[config.mk]
export PLATFORM = asap7
export DESIGN_NAME = ram_input_reader
export DESIGN_NICKNAME = d
export VERILOG_FILES = /design/src/rtl/ram_input_reader.sv
export SDC_FILE = /design/constraint.sdc
export NUM_CORES = 1
export LEC_CHECK = 0
export BUFFER_PORTS_ARGS = -buffer_cell BUFx2_ASAP7_75t_R
export CAP_MARGIN = 20
export CORE_MARGIN = 1.5
export CORE_UTILIZATION = 50
export CORNER = WC
export CTS_CLUSTER_SIZE = 8
export DETAILED_ROUTE_END_ITERATION = 10
export PLACE_DENSITY = 0.69
export SLEW_MARGIN = 10
export SYNTH_ARGS = -nofsm -noshare
export SYNTH_HDL_FRONTEND = slang
export SYNTH_SLANG_ARGS = --single-unit
[constraint.sdc]
# times in ps, capacitances in fF
create_clock -name clk -period 1220 [get_ports clk]
set_input_delay 61 -clock clk [delete_from_list [all_inputs] [get_ports clk]]
set_output_delay 61 -clock clk [all_outputs]
set_load 1 [all_outputs]
[src/rtl/ram_input_reader.sv]
// Streams LEN bits from a 1-bit RAM with one-cycle read latency and packs them LSB-first
// into OUT_WIDTH-bit words on a valid/ready output with full backpressure.
module ram_input_reader #(
  parameter int DATA_WIDTH = 1,
  parameter int ADDR_WIDTH = 10,
  parameter int OUT_WIDTH  = 8
) (
  input  logic                  clk,
  input  logic                  rst,
  input  logic                  start,
  input  logic [ADDR_WIDTH-1:0] base_addr,
  input  logic [ADDR_WIDTH:0]   len,
  output logic [ADDR_WIDTH-1:0] ram_addr,
  input  logic [DATA_WIDTH-1:0] ram_q,
  output logic [OUT_WIDTH-1:0]  out_data,
  output logic                  out_valid,
  input  logic                  out_ready,
  output logic                  out_last,
  output logic                  busy,
  output logic                  done
);
  localparam int LW = ADDR_WIDTH + 1;
  localparam int CW = $clog2(OUT_WIDTH + 1);

  typedef enum logic [1:0] {IDLE, READ, DRAIN, FIN} state_t;

  state_t               state;
  logic [LW-1:0]        len_r;
  logic [LW-1:0]        issued_cnt;
  logic [LW-1:0]        recv_cnt;
  logic [CW-1:0]        acc_cnt;
  logic [OUT_WIDTH-1:0] acc;
  logic                 in_flight;

  logic [OUT_WIDTH-1:0] acc_next;
  logic [CW-1:0]        cnt_next;
  logic [LW-1:0]        recv_next;
  logic                 word_ready;
  logic                 out_free;
  logic                 moves;
  logic                 issue;
  logic                 start_ok;

  // Accumulator view that already includes the bit returning this cycle.
  always_comb begin
    acc_next  = acc;
    cnt_next  = acc_cnt;
    recv_next = recv_cnt;
    if (in_flight) begin
      acc_next  = acc | (OUT_WIDTH'(ram_q[0]) << acc_cnt);
      cnt_next  = acc_cnt + CW'(1);
      recv_next = recv_cnt + LW'(1);
    end
    word_ready = (cnt_next == CW'(OUT_WIDTH)) || ((recv_next == len_r) && (cnt_next != '0));
    out_free   = !out_valid || out_ready;
    moves      = word_ready && out_free;
    // Never let more bits be outstanding than the accumulator can absorb.
    issue      = (state == READ) && (issued_cnt != len_r) &&
                 ((({1'b0, acc_cnt} + (CW+1)'(in_flight)) < (CW+1)'(OUT_WIDTH)) ||
                  (in_flight && moves));
    start_ok   = start && ((state == IDLE) || (state == FIN));
  end

  always_ff @(posedge clk) begin
    if (rst) begin
      state      <= IDLE;
      len_r      <= '0;
      issued_cnt <= '0;
      recv_cnt   <= '0;
      acc_cnt    <= '0;
      acc        <= '0;
      in_flight  <= 1'b0;
      ram_addr   <= '0;
      out_data   <= '0;
      out_valid  <= 1'b0;
      out_last   <= 1'b0;
      busy       <= 1'b0;
      done       <= 1'b0;
    end else begin
      done <= 1'b0;

      if (moves) begin
        out_data  <= acc_next;
        out_valid <= 1'b1;
        out_last  <= (recv_next == len_r);
        acc       <= '0;
        acc_cnt   <= '0;
      end else begin
        if (out_valid && out_ready) begin
          out_valid <= 1'b0;
          out_last  <= 1'b0;
        end
        acc     <= acc_next;
        acc_cnt <= cnt_next;
      end

      recv_cnt  <= recv_next;
      in_flight <= issue;
      if (issue) begin
        ram_addr   <= ram_addr + ADDR_WIDTH'(1);
        issued_cnt <= issued_cnt + LW'(1);
      end

      case (state)
        IDLE, FIN: begin
          if (start_ok) begin
            len_r      <= len;
            ram_addr   <= base_addr;
            issued_cnt <= '0;
            recv_cnt   <= '0;
            if (len != '0) begin
              state <= READ;
              busy  <= 1'b1;
            end else begin
              state <= FIN;
              done  <= 1'b1;
            end
          end else begin
            state <= IDLE;
          end
        end
        READ: begin
          if (issue && ((issued_cnt + LW'(1)) == len_r)) state <= DRAIN;
        end
        DRAIN: begin
          if (out_valid && out_ready && out_last) begin
            state <= FIN;
            busy  <= 1'b0;
            done  <= 1'b1;
          end
        end
        default: state <= IDLE;
      endcase
    end
  end
endmodule

==> results of run 1 <==
==> layer usage <==
metal	share of wire (%)	GRT usage, %
M3	47	13.8
M6	0	0
M5	2.5	1.88
M4	9.5	3.16
M7	0	0
M2	41	16.5
==> cell usage after synthesis <==
cell / instances / area, sq um
AOI21x1: 7 / 0.816
OR4x1: 14 / 1.43
OA21x2: 23 / 2.35
AOI211x1: 4 / 0.700
OR2x2: 9 / 0.787
BUFx12f: 1 / 0.262
AND3x1: 33 / 2.89
XNOR2x2: 11 / 1.76
AO32x1: 7 / 0.816
XOR2x2: 18 / 2.89
AO221x1: 6 / 0.875
OAI22x1: 2 / 0.292
AND2x4: 1 / 0.146
NOR2x2: 8 / 1.17
AO21x1: 23 / 2.01
NAND2x2: 1 / 0.146
OR3x1: 32 / 2.80
NOR2x1: 28 / 2.45
XNOR2x1: 2 / 0.350
BUFx3: 1 / 0.0875
OR4x2: 1 / 0.117
OR5x1: 5 / 0.583
INVx1: 61 / 2.67
AND2x2: 19 / 1.66
OA211x2: 17 / 1.98
AND4x1: 10 / 1.02
BUFx6f: 1 / 0.146
AND5x1: 8 / 0.933
AO22x1: 1 / 0.131
DFFHQNx1: 70 / 20.4
NAND3x1: 1 / 0.160
BUFx2: 36 / 2.62
NAND2x1: 25 / 2.19
NOR3x1: 1 / 0.160
OAI21x1: 7 / 0.816
==> path summary, 6_finish.rpt <==
path         startpoint          end  slack [ps]  cells after the start
min           out_ready    out_valid          10                      3
max reg2reg   in_flight  ram_addr[1]         446                      9
min reg2reg      acc[3]       acc[3]          97                      2
max           in_flight  ram_addr[1]         446                      9
==> cell families after synthesis <==
logic type,count (synthesis),synth area share (%)
XOR/XNOR,31,8.25
buffers and inverters,100,9.55
AND/OR/NAND/NOR,196,30.7
AO/OA/AOI/OAI,97,17.8
flip-flops,70,33.7
==> stage by stage <==
stage | cells | hold slack (ps) | utilization [%]
CTS | 600 | 6.17 | 55.5
global placement | 584 | 96.1 | 53.6
floorplan | 494 | 82.1 | -
detailed placement | 584 | 96.7 | 53.6
global route | 600 | 1.74 | 55.5
finish | 600 | 10.3 | 55.5
==> report_power, final <==
part / internal [mW] / leakage [nW] / switching (mW)
sequential: 0.0611 / 183 / 0.00579
combinational: 0.0212 / 598 / 0.0224
clock: 0.0279 / 42.2 / 0.0188
==> critical path, stage by stage (launching register included) <==
cell      delay (ps)
DFFHQNx1         139
OR5x1            121
OR4x2            100
OR2x2             48
AO221x1           47
OR4x1             67
OAI21x1           35
AND2x2            87
AND5x1            75
OR4x1             27
==> sequential cells by signal (all words and copies together) (netlist names) <==
register / flops
state: 2
ram_addr: 10
recv_cnt: 11
busy: 1
acc_cnt: 4
in_flight: 1
acc: 8
len_r: 11
done: 1
out_last: 1
out_data: 8
out_valid: 1
issued_cnt: 11
==> area by class of cell <==
type	instances	area, sq um
fill	676	52.7
inverter	61	2.68
timing repair buffer	49	3.57
clock buffer	16	2.29
sequential	70	20.4
multi-input combinational	324	34.4
tap	80	2.33
==> flow_summary.json, run 1 <==
{
  "fin_area_sq_um": 65.7,
  "final_hold_viol_count": 0,
  "start_util_pct": 51.2,
  "period_needed_ps": 774,
  "ctsHoldBuffers": 0,
  "slew_headroom_pct": 31.9,
  "antenna_cells": 0,
  "powerDensity_nw_per_um2": 2400,
  "cp_max_fo": 21,
  "coreArea_sq_um": 118,
  "cap_viol_max_count": 0,
  "drt_iter0_markers": 127,
  "clkTransAtPathRegs_ps": 36,
  "wl_m2_um": 464,
  "dp_hpwl_um": 839,
  "fin_ws_ps": 446,
  "synth_warnings": 1,
  "critPathLaunchType": "flip-flop",
  "mostFrequentLayoutCells": "DFFHQNx1 (70), INVx1 (60), BUFx2 (51), AND3x1 (33), OR3x1 (32)",
  "setup_viol": 0,
  "syn-num-nets": 520,
  "insertion_delay_ps": 94,
  "hp-class": "input port to flip-flop",
  "area_delta_synth_final_pct": 8.39,
  "cp_data_arrival_time_ps": 847,
  "grt_usage_pct": 7.23,
  "leakage_nw": 824,
  "cts_tree": "done",
  "clock-sinks": 70,
  "ys_seq_area_share_pct": 33.7,
  "post_cts_resized": 0,
  "worstPathRequired_ps": 1293,
  "antenna_left": 0,
  "worstSetupEndpointType": "flip-flop",
  "first_pass_iters": 3,
  "die_height_um": 14.0,
  "rows": 40,
  "status": "finished clean",
  "ys_ff_latch": 70,
  "grt_max_degree": 35,
  "pre_cts_ws_ps": 453,
  "gr-total-overflow": 0,
  "io_pins": 48,
  "grt_pass1_vias": 3972,
  "synth_area_sq_um": 60.6,
  "place_congestion": 0.564,
  "routed_wl_mm": 1.14,
  "cts_buffer_depth": 2,
  "cts_root_buf": "BUFx4",
  "num_vias": 4275,
  "tns_ps": 0,
  "cts_max_level": 3,
  "rsz0062_at_grt": "no",
  "drc_errors": 0,
  "vias_per_cell": 7.13,
  "avgSynthCellArea_sq_um": 0.123,
  "grt_pass1_wl_mm": 1.84,
  "routedWlPerCell_um": 1.90,
  "placed_cell_area_sq_um": 63.4,
  "finalNetCount": 541,
  "finalPower_mw": 0.158,
  "period_share_pct": 63.4,
  "critPathKind": "flip-flop to flip-flop",
  "dr_wl_m3_um": 539,
  "portBuffers": 47,
  "drive_above_1_share_pct": 33.5,
  "cts_made_buffers": 9,
  "die_area_sq_um": 196,
  "ys_types": 35,
  "irDropWorstVdd_mv": 1.10,
  "tightest_slew_ps": 218,
  "clock_skew_ps": 6.90,
  "final_common_cell": "DFFHQNx1",
  "dieWidth_um": 14.0,
  "maxSlewViolCount": 0,
  "postSynthCellCount": 494,
  "timing.fmax_ghz": 1.29,
  "cts_setup_buffers": 0,
  "route.m4.wl_um": 108
}
No activity file was read; power rests on OpenSTA's default activity.
==> run 2, diff against run 1 <==
PLACE_DENSITY = 0.72   (was 0.69)
clock period = 670 ps   (was 1220 ps; I/O delays follow)
==> flow_summary.json, run 2 (same netlist as run 1, synthesis figures left out) <==
{
  "status": "finished clean",
  "cts_max_level": 3,
  "insertion_delay_ps": 94,
  "antenna_cells": 0,
  "vias_per_cell": 6.94,
  "num_vias": 4476,
  "hold_start": "rst",
  "first_pass_iters": 4,
  "route.m4.wl_um": 98,
  "grt_pass1_vias": 4154,
  "worstSetupEndpointType": "flip-flop",
  "portBuffers": 47,
  "cts_buffer_depth": 2,
  "critPathKind": "flip-flop to flip-flop",
  "cts_root_buf": "BUFx4",
  "hp-class": "input port to flip-flop",
  "r2r_cells": 10,
  "drt_iter0_markers": 116,
  "clock-sinks": 70,
  "critPathLaunchType": "flip-flop",
  "timing.fmax_ghz": 1.52,
  "hold_depth": 3,
  "gr-total-overflow": 0,
  "cts_tree": "done",
  "r2r_setup_slack_ps": 12,
  "rows": 40,
  "clkTransAtPathRegs_ps": 37,
  "slew_headroom_pct": 42.1,
  "leakage_nw": 884,
  "irDropWorstVdd_mv": 2.34,
  "finalPower_mw": 0.291,
  "die_height_um": 14.0,
  "path_delay_family": "simple AND/OR/NAND/NOR gates",
  "dp_hpwl_um": 907,
  "cp_data_arrival_time_ps": 746,
  "mostFrequentLayoutCells": "BUFx2 (93), DFFHQNx1 (70), INVx1 (60), AND3x1 (33), OR3x1 (32)",
  "finalNetCount": 586,
  "clock_skew_ps": 6.89,
  "period_share_pct": 98.2,
  "routedWlPerCell_um": 1.88,
  "path_cells": "OR5x1, XNOR2x1, XNOR2x2, OR5x1, OR4x1, OAI21x1, BUFx2, NAND2x2, AND4x1, OR4x1",
  "final_hold_viol_count": 0,
  "cap_viol_max_count": 0,
  "timing.hold.ws_ps": 4.74,
  "cp_max_fo": 18,
  "wl_m2_um": 463,
  "top_layer": "M5",
  "final_common_cell": "BUFx2",
  "crit_buf_inv": 1,
  "die_area_sq_um": 196,
  "cts_made_buffers": 9,
  "r2r-end": "ram_addr[1]",
  "place_congestion": 0.539,
  "coreArea_sq_um": 118,
  "grt_usage_pct": 7.61,
  "dr_wl_m3_um": 617,
  "critPathSlowestCell": "OR5x1",
  "drive_above_1_share_pct": 38.9,
  "hold_end": "state[0]",
  "rsz0062_at_grt": "yes",
  "antenna_left": 0,
  "dp.cells": 609,
  "io_pins": 48,
  "tightest_slew_ps": 185,
  "drc_errors": 0,
  "powerDensity_nw_per_um2": 4200,
  "grt_pass1_wl_mm": 1.96,
  "worstPathRequired_ps": 759,
  "maxSlewViolCount": 0,
  "grt_max_degree": 35,
  "slowest_delay_ps": 104,
  "start_util_pct": 51.2,
  "routed_wl_mm": 1.21,
  "period_needed_ps": 658,
  "dieWidth_um": 14.0,
  "r2r_start": "recv_cnt[3]",
  "biggestRegsByFlops": "issued_cnt x11, len_r x11, recv_cnt x11",
  "instances_no_fill": 645,
  "area_delta_synth_final_pct": 14.1,
  "setup_viol": 0
}
[run 2: cell count changes in the layout (fill, tap and decap cells not counted)]
cell	before	now
NAND2x1	25	24
NAND2x2	1	2
BUFx2	51	93
BUFx4f	3	0
INVx5	0	1
INVx3	0	2
BUFx6f	0	2
AND2x2	19	18
BUFx3	0	1
AND2x4	1	2
[run 2: stage by stage]
step / setup slack (ps) / setup TNS [ps] / cell area, sq um / util (%)
after floorplan: -17.3 / -217 / 60.8 / -
after global placement: 11.8 / 0 / 65.4 / 55.2
after detailed placement: 3.62 / 0 / 65.4 / 55.2
after CTS: 3.24 / 0 / 68.6 / 57.9
after global routing: -2.14 / -3.13 / 69.2 / 58.4
final: 12.3 / 0 / 69.2 / 58.4
[run 2: metal layers]
layer	up-vias	global-route usage, %
M1	1817	-
M7	-	0
M5	0	2.60
M6	0	0
M2	2416	16.0
M3	209	15.8
M4	34	2.58
[run 2: worst max-delay path by stage]
stage | start | to | slack [ps] | cells after the start
2_1_floorplan | recv_cnt[2] | acc[0] | -17 | 12
3_3_place_gp | recv_cnt[3] | ram_addr[3] | 12 | 9
3_5_place_dp | recv_cnt[2] | ram_addr[8] | 4 | 9
4_1_cts | recv_cnt[2] | ram_addr[1] | 3 | 9
5_1_grt | recv_cnt[3] | ram_addr[1] | -2 | 10
6_report | recv_cnt[3] | ram_addr[1] | 12 | 10
[run 2: final cells by class]
class	count	area, sq um
sequential	70	20.4
clock inverter	3	0.248
fill	605	49.2
multi-input combinational	324	34.5
tap	80	2.33
timing repair buffer	94	7.01
inverter	61	2.68
clock buffer	13	1.94
[run 2: repair_timing]
item | in CTS | in global routing
endpoints found under the hold margin | 15 | 2
hold buffers | 14 | 2
resized for setup | 0 | 1
setup buffers | 0 | 4
setup endpoints to repair | 0 | 19
[run 2: worst reg2reg max path: cells and delay by family, from the launching register on]
family	cells	stage delay (ps)
xor+xnor	2	104
flops	1	83
simple gates	6	394
compound gates	1	31
buf+inv	1	43
[run 2: report_power, final]
group / total (mW) / switching (mW) / leakage (nW) / internal, mW
clock network: 0.0823 / 0.0360 / 40.4 / 0.0463
registers: 0.120 / 0.00832 / 183 / 0.111
logic: 0.0888 / 0.0450 / 661 / 0.0431
==> run 3, diff against run 2 <==
CELL_PAD_IN_SITES_DETAIL_PLACEMENT = 0   (was unset)
CELL_PAD_IN_SITES_GLOBAL_PLACEMENT = 1   (was unset)
CORE_ASPECT_RATIO = 1.2   (was unset)
CORE_UTILIZATION = 42   (was 50)
PLACE_DENSITY = 0.76   (was 0.72)
SETUP_SLACK_MARGIN = 2.0   (was unset)
==> flow_summary.json, run 3 (same netlist as run 1, synthesis figures left out) <==
{
  "status": "finished clean",
  "routedWlPerCell_um": 1.92,
  "worstPathRequired_ps": 736,
  "routed_wl_mm": 1.26,
  "hp-class": "input port to flip-flop",
  "first_pass_iters": 4,
  "grt_pass1_wl_mm": 2.05,
  "dp_hpwl_um": 953,
  "mostFrequentLayoutCells": "BUFx2 (88), DFFHQNx1 (70), INVx1 (60), AND3x1 (33), OR3x1 (32)",
  "irDropWorstVdd_mv": 1.77,
  "clock-sinks": 70,
  "antenna_cells": 0,
  "coreArea_sq_um": 141,
  "clkTransAtPathRegs_ps": 35,
  "leakage_nw": 897,
  "insertion_delay_ps": 93,
  "slew_headroom_pct": 29.3,
  "die_height_um": 16.2,
  "grt_usage_pct": 6.98,
  "grt_pass1_vias": 4184,
  "clock_skew_ps": 5.65,
  "critPathKind": "flip-flop to flip-flop",
  "setup_viol": 0,
  "dieWidth_um": 14.0,
  "placed_cell_area_sq_um": 67.2,
  "route.m4.wl_um": 88,
  "period_share_pct": 96.8,
  "drive_above_1_share_pct": 39.9,
  "rsz0062_at_grt": "no",
  "grt_max_degree": 36,
  "timing.fmax_ghz": 1.54,
  "final_common_cell": "BUFx2",
  "place_congestion": 0.545,
  "utilization_pct": 50.2,
  "tightest_slew_ps": 226,
  "rows": 48,
  "gr-total-overflow": 0,
  "drc_errors": 0,
  "area_delta_synth_final_pct": 17.0,
  "biggestRegsByFlops": "issued_cnt x11, len_r x11, recv_cnt x11",
  "vias_per_cell": 6.72,
  "critPathLaunchType": "flip-flop",
  "cts_max_level": 3,
  "fin_area_sq_um": 70.9,
  "final_hold_viol_count": 0,
  "dr_wl_m3_um": 645,
  "cap_viol_max_count": 0,
  "antenna_left": 0,
  "cts_root_buf": "BUFx4",
  "worstSetupEndpointType": "flip-flop",
  "portBuffers": 47,
  "cp_max_fo": 18,
  "maxSlewViolCount": 0,
  "num_vias": 4414,
  "start_util_pct": 42.9,
  "wl_m2_um": 500,
  "powerDensity_nw_per_um2": 4180,
  "period_needed_ps": 648,
  "cts_made_buffers": 9,
  "io_pins": 48,
  "finalNetCount": 582,
  "cts_buffer_depth": 2,
  "drt_iter0_markers": 76,
  "cts_tree": "done",
  "cp_data_arrival_time_ps": 715,
  "die_area_sq_um": 226
}
run 3: cell count changes in the layout (fill, tap and decap cells not counted):
cell	previous run	this run
AND5x1	8	0
BUFx2	93	88
INVx3	2	1
BUFx4f	0	1
BUFx10	0	1
AND5x2	0	8
run 3: timing repair:
action / 4_1_cts / 5_1_grt
hold buffers: 14 / 2
endpoints found under the hold margin: 15 / 2
setup buffers: 0 / 1
endpoints found under the setup margin: 0 / 4
gates resized for setup: 0 / 3
run 3: per-stage QoR:
stage,setup WS (ps),TNS (ps),hold slack (ps),power (mW),std cells
5_1_grt,2.45,0,7.74,0.307,657
6_report,21.7,0,10.2,0.297,657
3_3_place_gp,20.3,0,83.9,0.211,624
3_5_place_dp,15.7,0,85.9,0.211,624
4_1_cts,13.1,0,0.444,0.298,654
2_1_floorplan,-17.3,-177,54.6,0.200,494
run 3: critical path: stages, from the launching register on:
cell	delay, ps
DFFHQNx1	84
BUFx2	47
OR4x1	67
XNOR2x2	44
AO221x1	47
OR5x1	74
OR4x1	70
OAI21x1	28
BUFx2	42
NAND2x2	42
OA21x2	50
AOI211x1	24
run 3: report_power, final:
group	switching (mW)	internal, mW
Combinational	0.0448	0.0424
Clock	0.0360	0.0516
Sequential	0.00972	0.111
Total	0.0905	0.205
run 3: layout make-up:
class	instances	area, sq um
flip-flops and latches	70	20.4
clock buffers	14	2.19
inverters	61	2.68
fillers	713	70.5
multi-input cells	324	35.9
well taps	96	2.80
repair buffers	90	6.72
clock inverters	2	0.175
run 3: routing by layer:
layer,share of wire [%],GRT usage (%)
M2,40,15.1
M3,51,14.5
M4,7.0,2.20
M5,2.1,1.95
M6,0,0
M7,0,0
run 3: path summary, 6_finish.rpt:
path / to / start / slack, ps / depth (start not counted)
min reg2reg: acc[7] / acc[7] / 100 / 2
min: state[0] / rst / 10 / 3
max reg2reg: issued_cnt[5] / recv_cnt[1] / 22 / 11
max: issued_cnt[5] / recv_cnt[1] / 22 / 11
